$ cat config.mk
export PLATFORM = ihp-sg13g2
export DESIGN_NAME = mhp_tx_flat
export DESIGN_NICKNAME = d
export VERILOG_FILES = /design/src/rtl/mhp_tx_if.sv /design/src/rtl/mhp_tx.sv /design/src/flat_wrapper.sv
export SDC_FILE = /design/constraint.sdc
export NUM_CORES = 1
export LEC_CHECK = 0
export BUFFER_PORTS_ARGS = -buffer_cell sg13g2_buf_2
export CELL_PAD_IN_SITES_DETAIL_PLACEMENT = 0
export CELL_PAD_IN_SITES_GLOBAL_PLACEMENT = 1
export CORE_ASPECT_RATIO = 0.6
export CORE_MARGIN = 25
export CORE_UTILIZATION = 45
export CTS_BUF_LIST = sg13g2_buf_16
export CTS_CLUSTER_DIAMETER = 150
export DETAILED_ROUTE_END_ITERATION = 16
export PLACE_DENSITY = 0.88
export REMOVE_ABC_BUFFERS = 1
export SLEW_MARGIN = 40
export SYNTH_ARGS = -nofsm -noshare
export SYNTH_HDL_FRONTEND = slang
export SYNTH_SLANG_ARGS = --single-unit
$ cat constraint.sdc
create_clock -name i_clk -period 5.15 [get_ports i_clk]
set_input_delay 0 -clock i_clk [delete_from_list [all_inputs] [get_ports i_clk]]
set_output_delay 0 -clock i_clk [all_outputs]
set_load 0.1 [all_outputs]
$ cat src/rtl/mhp_tx_if.sv
// Byte-stream bundle for the MHP transmit framer: upstream payload source and eth TX write side.
interface mhp_tx_if;
    logic [7:0] pdata;
    logic       pvalid;
    logic       pready;
    logic [7:0] wdata;
    logic       wvalid;
    logic       wready;

    modport master (
        input  pdata, pvalid, wready,
        output pready, wdata, wvalid
    );

    modport slave (
        output pdata, pvalid, wready,
        input  pready, wdata, wvalid
    );
endinterface

$ cat src/rtl/mhp_tx.sv
// MHP transmit framer: serialises a 7-byte header, streams the payload, appends a 16-bit sum checksum.
module mhp_tx #(
    parameter int unsigned MAX_LEN = 1024,
    parameter int unsigned LEN_W   = 16
) (
    input  logic        i_clk,
    input  logic        i_rst_n,
    input  logic        i_send,
    input  logic [15:0] i_dst,
    input  logic [15:0] i_src,
    input  logic [15:0] i_size,
    input  logic [7:0]  i_d_type,
    output logic        o_busy,
    output logic        o_done,
    output logic        o_err,
    mhp_tx_if.master    bus
);

    localparam int unsigned IDX_W    = 3;
    localparam logic [IDX_W-1:0] HDR_LAST = IDX_W'(6);

    typedef enum logic [2:0] {ST_IDLE, ST_HDR, ST_PAY, ST_SCS, ST_DONE} state_t;

    state_t             state_q, state_d;
    logic [15:0]        dst_q, dst_d, src_q, src_d, size_q, size_d, scs_q, scs_d;
    logic [7:0]         dtype_q, dtype_d, wdata_q, wdata_d;
    logic [IDX_W-1:0]   idx_q, idx_d;
    logic [LEN_W-1:0]   cnt_q, cnt_d;
    logic               wvalid_q, wvalid_d, busy_q, busy_d, done_q, done_d, err_q, err_d;
    logic               load_ok, pready_c;
    logic [7:0]         hdr_byte;

    // The output register may take a new byte when empty or when its byte leaves this cycle.
    assign load_ok = !wvalid_q || bus.wready;

    always_comb begin
        case (idx_q)
            IDX_W'(1): hdr_byte = dst_q[7:0];
            IDX_W'(2): hdr_byte = src_q[15:8];
            IDX_W'(3): hdr_byte = src_q[7:0];
            IDX_W'(4): hdr_byte = size_q[15:8];
            IDX_W'(5): hdr_byte = size_q[7:0];
            IDX_W'(6): hdr_byte = dtype_q;
            default:   hdr_byte = dst_q[15:8];
        endcase
    end

    always_comb begin
        state_d  = state_q;
        dst_d    = dst_q;
        src_d    = src_q;
        size_d   = size_q;
        dtype_d  = dtype_q;
        scs_d    = scs_q;
        idx_d    = idx_q;
        cnt_d    = cnt_q;
        wdata_d  = wdata_q;
        wvalid_d = wvalid_q && !bus.wready;
        busy_d   = busy_q;
        done_d   = 1'b0;
        err_d    = 1'b0;
        pready_c = 1'b0;

        case (state_q)
            ST_IDLE: begin
                busy_d = 1'b0;
                // busy_q here means the done cycle of the previous request: sends are ignored.
                if (i_send && !busy_q) begin
                    busy_d = 1'b1;
                    if (i_size > 16'(MAX_LEN)) begin
                        done_d = 1'b1;
                        err_d  = 1'b1;
                    end else begin
                        dst_d    = i_dst;
                        src_d    = i_src;
                        size_d   = i_size;
                        dtype_d  = i_d_type;
                        cnt_d    = '0;
                        wdata_d  = i_dst[15:8];
                        wvalid_d = 1'b1;
                        scs_d    = {8'h00, i_dst[15:8]};
                        idx_d    = IDX_W'(1);
                        state_d  = ST_HDR;
                    end
                end
            end
            ST_HDR: begin
                if (load_ok) begin
                    wdata_d  = hdr_byte;
                    wvalid_d = 1'b1;
                    scs_d    = scs_q + {8'h00, hdr_byte};
                    idx_d    = idx_q + IDX_W'(1);
                    if (idx_q == HDR_LAST) begin
                        idx_d   = '0;
                        state_d = (size_q == 16'd0) ? ST_SCS : ST_PAY;
                    end
                end
            end
            ST_PAY: begin
                pready_c = load_ok && (16'(cnt_q) != size_q);
                if (pready_c && bus.pvalid) begin
                    wdata_d  = bus.pdata;
                    wvalid_d = 1'b1;
                    scs_d    = scs_q + {8'h00, bus.pdata};
                    cnt_d    = cnt_q + LEN_W'(1);
                    if ((16'(cnt_q) + 16'd1) == size_q) begin
                        state_d = ST_SCS;
                    end
                end
            end
            ST_SCS: begin
                if (load_ok) begin
                    wvalid_d = 1'b1;
                    if (idx_q == '0) begin
                        wdata_d = scs_q[15:8];
                        idx_d   = IDX_W'(1);
                    end else begin
                        wdata_d = scs_q[7:0];
                        idx_d   = '0;
                        state_d = ST_DONE;
                    end
                end
            end
            ST_DONE: begin
                // load_ok here means the last checksum byte is leaving.
                if (load_ok) begin
                    done_d  = 1'b1;
                    state_d = ST_IDLE;
                end
            end
            default: state_d = ST_IDLE;
        endcase
    end

    always_ff @(posedge i_clk or negedge i_rst_n) begin
        if (!i_rst_n) begin
            state_q  <= ST_IDLE;
            dst_q    <= '0;
            src_q    <= '0;
            size_q   <= '0;
            dtype_q  <= '0;
            scs_q    <= '0;
            idx_q    <= '0;
            cnt_q    <= '0;
            wdata_q  <= '0;
            wvalid_q <= 1'b0;
            busy_q   <= 1'b0;
            done_q   <= 1'b0;
            err_q    <= 1'b0;
        end else begin
            state_q  <= state_d;
            dst_q    <= dst_d;
            src_q    <= src_d;
            size_q   <= size_d;
            dtype_q  <= dtype_d;
            scs_q    <= scs_d;
            idx_q    <= idx_d;
            cnt_q    <= cnt_d;
            wdata_q  <= wdata_d;
            wvalid_q <= wvalid_d;
            busy_q   <= busy_d;
            done_q   <= done_d;
            err_q    <= err_d;
        end
    end

    assign bus.wdata  = wdata_q;
    assign bus.wvalid = wvalid_q;
    assign bus.pready = pready_c;
    assign o_busy     = busy_q;
    assign o_done     = done_q;
    assign o_err      = err_q;

endmodule
$ cat src/flat_wrapper.sv
// flat-port wrapper written by rule: the top's interface ports become plain ports
module mhp_tx_flat 
#(
    parameter int unsigned MAX_LEN = 1024,
    parameter int unsigned LEN_W   = 16
)
  (i_clk, i_rst_n, i_send, i_dst, i_src, i_size, i_d_type, o_busy, o_done, o_err, bus_pdata, bus_pvalid, bus_wready, bus_pready, bus_wdata, bus_wvalid);
  mhp_tx_if bus_i ();
  input  logic i_clk;
  input  logic i_rst_n;
  input  logic i_send;
  input  logic [15:0] i_dst;
  input  logic [15:0] i_src;
  input  logic [15:0] i_size;
  input  logic [7:0] i_d_type;
  output logic o_busy;
  output logic o_done;
  output logic o_err;
  input wire logic [$bits(bus_i.pdata)-1:0] bus_pdata;
  input wire logic [$bits(bus_i.pvalid)-1:0] bus_pvalid;
  input wire logic [$bits(bus_i.wready)-1:0] bus_wready;
  output wire logic [$bits(bus_i.pready)-1:0] bus_pready;
  output wire logic [$bits(bus_i.wdata)-1:0] bus_wdata;
  output wire logic [$bits(bus_i.wvalid)-1:0] bus_wvalid;
  assign bus_i.pdata = bus_pdata;
  assign bus_i.pvalid = bus_pvalid;
  assign bus_i.wready = bus_wready;
  assign bus_pready = bus_i.pready;
  assign bus_wdata = bus_i.wdata;
  assign bus_wvalid = bus_i.wvalid;
  mhp_tx #(.MAX_LEN(MAX_LEN), .LEN_W(LEN_W)) u_core (.i_clk(i_clk), .i_rst_n(i_rst_n), .i_send(i_send), .i_dst(i_dst), .i_src(i_src), .i_size(i_size), .i_d_type(i_d_type), .o_busy(o_busy), .o_done(o_done), .o_err(o_err), .bus(bus_i));
endmodule
# Word level (Yosys, flattened, before mapping)
# Index checks and enable logic that the tools add are counted.
dict set report word_totals {
  wordCells 107
  regBits 106
  out_inout_bits 13
}
dict set report op_classes {
  n_reduce_logical 22
  muxes 45
  magnitude_cmp 1
  n_eq_ne 21
  n_addsub 4
  bitwise 1
}
# op count
set ops {}
lappend ops {{16-bit two-way mux} 7}
lappend ops {{8-bit two-way mux} 6}
lappend ops {{16-bit case mux with 3 select lines} 1}
lappend ops {{8-bit case mux with 6 select lines} 1}
lappend ops {{3-bit two-way mux} 12}
lappend ops {{16-bit by 8-bit adder with 16-bit output} 2}
lappend ops {{16-bit case mux with 2 select lines} 1}
lappend ops {{8-bit case mux with 4 select lines} 1}
lappend ops {{16-bit by 1-bit adder with 16-bit output, second input constant} 1}
lappend ops {{16-bit equality test} 1}
lappend ops {{16-bit by 11-bit greater-than comparator with 1-bit output, second input constant} 1}
lappend ops {{16-bit zero test} 1}
lappend ops {{16-bit inequality test} 1}
lappend ops {{3-bit case mux with 5 select lines} 1}
lappend ops {{2-bit by 1-bit inequality test with 1-bit output, second input constant} 7}
lappend ops {{3-bit by 2-bit equality test with 1-bit output, second input constant} 4}
lappend ops {{3-bit equality test, second input constant} 4}
lappend ops {{1-bit two-way mux} 12}
lappend ops {{5-bit AND reduction} 2}
lappend ops {{3-bit case mux with 3 select lines} 1}
lappend ops {{9-bit AND reduction} 1}
lappend ops {{3-bit by 1-bit equality test with 1-bit output, second input constant} 2}
lappend ops {{3-bit zero test} 2}
lappend ops {{6-bit AND reduction} 1}
lappend ops {{14 further kinds} 21}

# Longest topological paths before layout
dict set report logic_depth {
  depth_word 6
  mapped_depth 15
}

# Worst setup path after synthesis
# Ideal clock, no wire load.
dict set report synth_timing {
  kind {register to register}
  start {register u_core.idx_q[2]}
  end {register u_core.scs_q[15]}
  path_slack_ps 3224
  stages_incl_launch_ff 15
  path_buffers 4
  period_less_slack_ps 1926
  arrival_ps 1807
  setup_ps 119
  cell_sequence {dfrbpq_1 buf_16 buf_16 mux2_1 a221oi_1 o21ai_1 mux2_1 xor2_1 a221oi_1 buf_4 a221oi_1 nand3_1 buf_4 or4_1 nand3_1}
}
dict set report synth_between {
  elab_chain_len 5
  elab_cells_between_ends 10
}
# item line_no
set synth_rtl {}
lappend synth_rtl {{from (decl)} mhp_tx.sv:27} ;# logic [IDX_W-1:0] idx_q, idx_d;
lappend synth_rtl {{from (signal assigned)} mhp_tx.sv:157} ;# idx_q <= idx_d;
lappend synth_rtl {{3-bit equality test, or another cell as far along} mhp_tx.sv:37} ;# case (idx_q)
lappend synth_rtl {{8-bit case mux with 6 select lines *} mhp_tx.sv:37}
lappend synth_rtl {{16-bit by 8-bit adder with 16-bit output *} mhp_tx.sv:91} ;# scs_d = scs_q + {8'h00, hdr_byte};
lappend synth_rtl {{16-bit two-way mux *} mhp_tx.sv:88} ;# if (load_ok) begin
lappend synth_rtl {{16-bit case mux with 3 select lines *} mhp_tx.sv:64} ;# case (state_q)
lappend synth_rtl {{to (signal assigned)} mhp_tx.sv:156} ;# scs_q <= scs_d;
lappend synth_rtl {{to (decl)} mhp_tx.sv:25} ;# logic [15:0] dst_q, dst_d, src_q, src_d, size_q, size_d, scs_q, scs_d;
# Mark *: on every way between the ends. The rest lies on a longest branch, timed or not. The select of a mux whose other input is x is not followed.
# A chain may end at the register's enable or synchronous reset.

# Worst setup path after layout
dict set report layout_timing {
  start {register u_core.idx_q[2]}
  end {register u_core.scs_q[11]}
}
# Same word-level chain as after synthesis.

==> results.tsv <==
stage	metric	value	unit
outcome	status	finished, violations left	
outcome	violations	max-fanout violations	
power_and_ir_drop	p_per_area	253	nW/µm²
drt	first_iter_violations	384	
timing	finalCriticalPeriod	2.89	ns
critical_path	rr_startpoint	u_core.idx_q[2]	
synthesis	synth_comb_area_leader	simple AND/OR/NAND/NOR gates	
power_and_ir_drop	seqPwrFrac	0.401	
synthesis	synth_flop_cell	dfrbpq_1	
floorplan	core_area	27800	µm²
floorplan	die-area	48200	µm²
synthesis	synth-simple-area-share	0.216	
critical_path	cp_max_fo	8	
final_layout	stdcell_area	14800	µm²
synthesis	synth_cell_type_count	36	
floorplan	chipHeight	180	µm
global_route	grt_usage	0.0820	
global_route	grt_max_degree	17	
timing	fin_crit_sh	0.561	
drt	post_drt_via_cell_ratio	6.78	
floorplan	die_w	267	µm
placed_design	gp_congestion	0.550	
floorplan	taps	0	
critical_path	worstPathRequired	5.24	ns
cts	cts_tree	done	
power_and_ir_drop	combPwrFrac	0.403	
synthesis	yosysWarnings	1	
critical_path	startpoint	u_core.idx_q[2]	
placed_design	placed_area	13200	µm²
drt	drc	0	
placed_design	dp_hpwl	23.8	mm
final_layout	antenna_cells	0	
critical_path	crit_path_end_kind	flip-flop	
power_and_ir_drop	leakage	917	nW
synthesis	syn-mean-instance-area	15.8	µm²
global_route	antenna_found_initial	0	
timing	finalHoldViolCount	0	
critical_path	crit_type	reg2reg	
synthesis	ys_seq_elements	106	
power_and_ir_drop	peakVddDrop	0.00617	V
critical_path	crit_chain	buf_1, buf_1, mux2_1, a22oi_1, nand2_1, a221oi_1, a22oi_1, a221oi_1, a221oi_1, nand3_1, buf_1, a21oi_1, o21ai_1	
timing	fin_setup_tns	0	ns
drt	drtPass1Iterations	4	
synthesis	synth_area	12800	µm²
critical_path	cp-start-kind	flip-flop	
power_and_ir_drop	p_clk_frac	0.196	
timing	rsz0062_at_grt	false	
final_layout	areaGrowthSynthToFinish	15.7	%
synthesis	synth_mux_area_frac	0.126	
cts	cts.path.max_buffers	2	
critical_path	cpPeakStageDelay	0.53	ns
synthesis	synthCells	806	
worst_hold_path	min_path_type	in2reg	
cts	cts.sink_count	106	
cts	cts_max_level	4	
critical_path	rrSetupSlack	2.26	ns
synthesis	yosysSeqAreaShare	0.407	
cts	clk_latency	0.22	ns
global_route	grt-ovfl-total	0	
final_layout	drive_above_1_share	0.109	
final_layout	nets	1013	
critical_path	crit_slowest_cell	a221oi_1	
power_and_ir_drop	p_switching	1.31	mW
drt	wirelength	30.5	mm
timing	slew_headroom	0.711	
synthesis	synth-compound-area-share	0.144	
synthesis	synthXorXnorAreaFrac	0.0353	
drt	dr_total_vias	6431	
timing	max_freq	346	MHz
timing	setup_viol	0	
power_and_ir_drop	total_power	3.73	mW
floorplan	num_rows	34	
critical_path	critPathTopFamily	compound AO/OA/AOI/OAI gates	
final_layout	post-route-util	0.531	
critical_path	cp_num_buf_inv	3	
timing	drv_fanout	1	
floorplan	ios	82	
cts	clk_pin_slew_worst_paths	0.03	ns
global_route	grt_pass1_vias	6701	
run	cap_violations	0	
worst_hold_path	hp-start	i_dst[11]	
critical_path	worstPathArrival	2.98	ns
timing	hold_slack	0.0239	ns
floorplan	start_util	0.458	
cts	cts-root-buf	buf_16	
global_route	grt_pass1_wl	46.4	mm
timing	fin_skew	0.00787	ns
timing	worst_pin_slew	0.724	ns
drt	wire_per_inst	32.1	µm
final_layout	fill_cells	1530	
timing	slew_viol_final	0	
drt	final_antenna_net_count	0	
power_and_ir_drop	p_int	2.42	mW
cts	cts_inserted_buffers	17	
power_and_ir_drop	swShare	0.350	
placed_design	numPortBuffers	81	
[area by class of cell]
type | count | area, µm² | area share
Clock buffer | 17 | 771 | 0.0522
Multi-Input combinational cell | 596 | 6640 | 0.450
Inverter | 29 | 158 | 0.0107
Clock inverter | 6 | 32.7 | 0.00221
Sequential cell | 106 | 5190 | 0.352
Timing Repair Buffer | 194 | 1960 | 0.133
[synthesized netlist by cell type (9+ instances only)]
cell / number / share of area
a21o_1: 17 / 0.017
a21oi_1: 42 / 0.030
a221oi_1: 20 / 0.023
a22oi_1: 21 / 0.018
and2_1: 23 / 0.016
buf_1: 47 / 0.027
buf_2: 14 / 0.010
buf_4: 9 / 0.010
dfrbpq_1: 106 / 0.41
inv_1: 29 / 0.012
mux2_1: 82 / 0.12
nand2_1: 68 / 0.039
nand2b_1: 24 / 0.017
nand3_1: 38 / 0.027
nand3b_1: 10 / 0.010
nand4_1: 9 / 0.0077
nor2_1: 46 / 0.026
nor2b_1: 14 / 0.010
nor3_1: 14 / 0.010
nor4_1: 16 / 0.014
o21ai_1: 80 / 0.057
or4_1: 9 / 0.010
xnor2_1: 19 / 0.022
xor2_1: 12 / 0.014
[cell usage in the layout, fill, tap and decap left out]
| cell type | count |
|---|---|
| nor3_1 | 14 |
| mux2_1 | 82 |
| nand2_1 | 68 |
| a21o_1 | 17 |
| nor2_1 | 46 |
| a221oi_1 | 20 |
| mux4_1 | 3 |
| and2_1 | 23 |
| nand4_1 | 9 |
| or3_1 | 8 |
| nor2b_1 | 14 |
| o21ai_1 | 80 |
| nand2_2 | 1 |
| buf_2 | 81 |
| or2_1 | 5 |
| a22oi_1 | 21 |
| and3_2 | 1 |
| nor3_2 | 1 |
| dfrbpq_1 | 106 |
| nand3_1 | 38 |
| or4_1 | 9 |
| and3_1 | 8 |
| nand2b_1 | 24 |
| dlygate4sd3_1 | 45 |
| and4_1 | 3 |
| nand3b_1 | 10 |
| nor4_2 | 1 |
| inv_1 | 35 |
| a21oi_1 | 42 |
| nor2b_2 | 1 |
| buf_16 | 17 |
| xnor2_1 | 19 |
| buf_1 | 68 |
| xor2_1 | 12 |
| nor4_1 | 16 |
[cell families after synthesis]
logic type             count (synthesis)
AO/OA/AOI/OAI                        180
XOR/XNOR                              31
buffers and inverters                104
flip-flops                           106
multiplexers                          85
AND/OR/NAND/NOR                      300
[metrics by stage]
stage	instances	worst slack [ns]
floorplan	731	2.19
global placement	880	2.52
detailed placement	880	2.35
CTS	948	2.34
global route	948	2.02
finish	948	2.26
[final timing paths]
check	to	depth (start not counted)
worst max-delay path	u_core.scs_q[11]	13
worst min register to register	u_core.dst_q[9]	2
worst min-delay path	u_core.dst_q[11]	2
worst max register to register	u_core.scs_q[11]	13
min in group asynchronous	u_core.bus.wdata[0]	1
max in group asynchronous	u_core.o_err	4
[power by group through the flow]
stage | registers [mW] | logic [mW] | clock network, mW
global route | 1.52 | 1.62 | 0.763
CTS | 1.50 | 1.47 | 0.735
finish | 1.50 | 1.51 | 0.730
floorplan | 1.64 | 0.880 | 0
global placement | 1.50 | 1.44 | 0
detailed placement | 1.51 | 1.44 | 0
[timing repair]
action | in CTS | in global routing
hold buffers | 45 | 0
setup buffers | 0 | 0
gates resized for setup | 0 | 0
endpoints found under the setup margin | 0 | 0
endpoints found under the hold margin | 47 | 0
[worst register-to-register path, stage by stage (launching register included)]
cell and delay, ns:
dfrbpq_1 0.27, buf_1 0.21, buf_1 0.23, mux2_1 0.21, a22oi_1 0.14, nand2_1 0.08
a221oi_1 0.25, a22oi_1 0.13, a221oi_1 0.53, a221oi_1 0.23, nand3_1 0.11, buf_1 0.18
a21oi_1 0.10, o21ai_1 0.09
[flip-flops by register name, indices dropped and copies added (netlist names)]
name,cells
u_core.idx_q,3
u_core.bus.wvalid,1
u_core.size_q,16
u_core.o_err,1
u_core.dtype_q,8
u_core.o_busy,1
u_core.src_q,16
u_core.dst_q,16
u_core.cnt_q,16
u_core.scs_q,16
u_core.bus.wdata,8
u_core.o_done,1
u_core.state_q,3
[per-layer routing]
layer / GRT usage / routed length (µm) / vias up
Metal1: - / - / 3210
Metal2: 0.160 / 12700 / 3049
Metal3: 0.166 / 16900 / 166
Metal4: 0.000265 / 851 / 6
Metal5: 0 / 41 / -
Power figures use the tool's default switching activity.
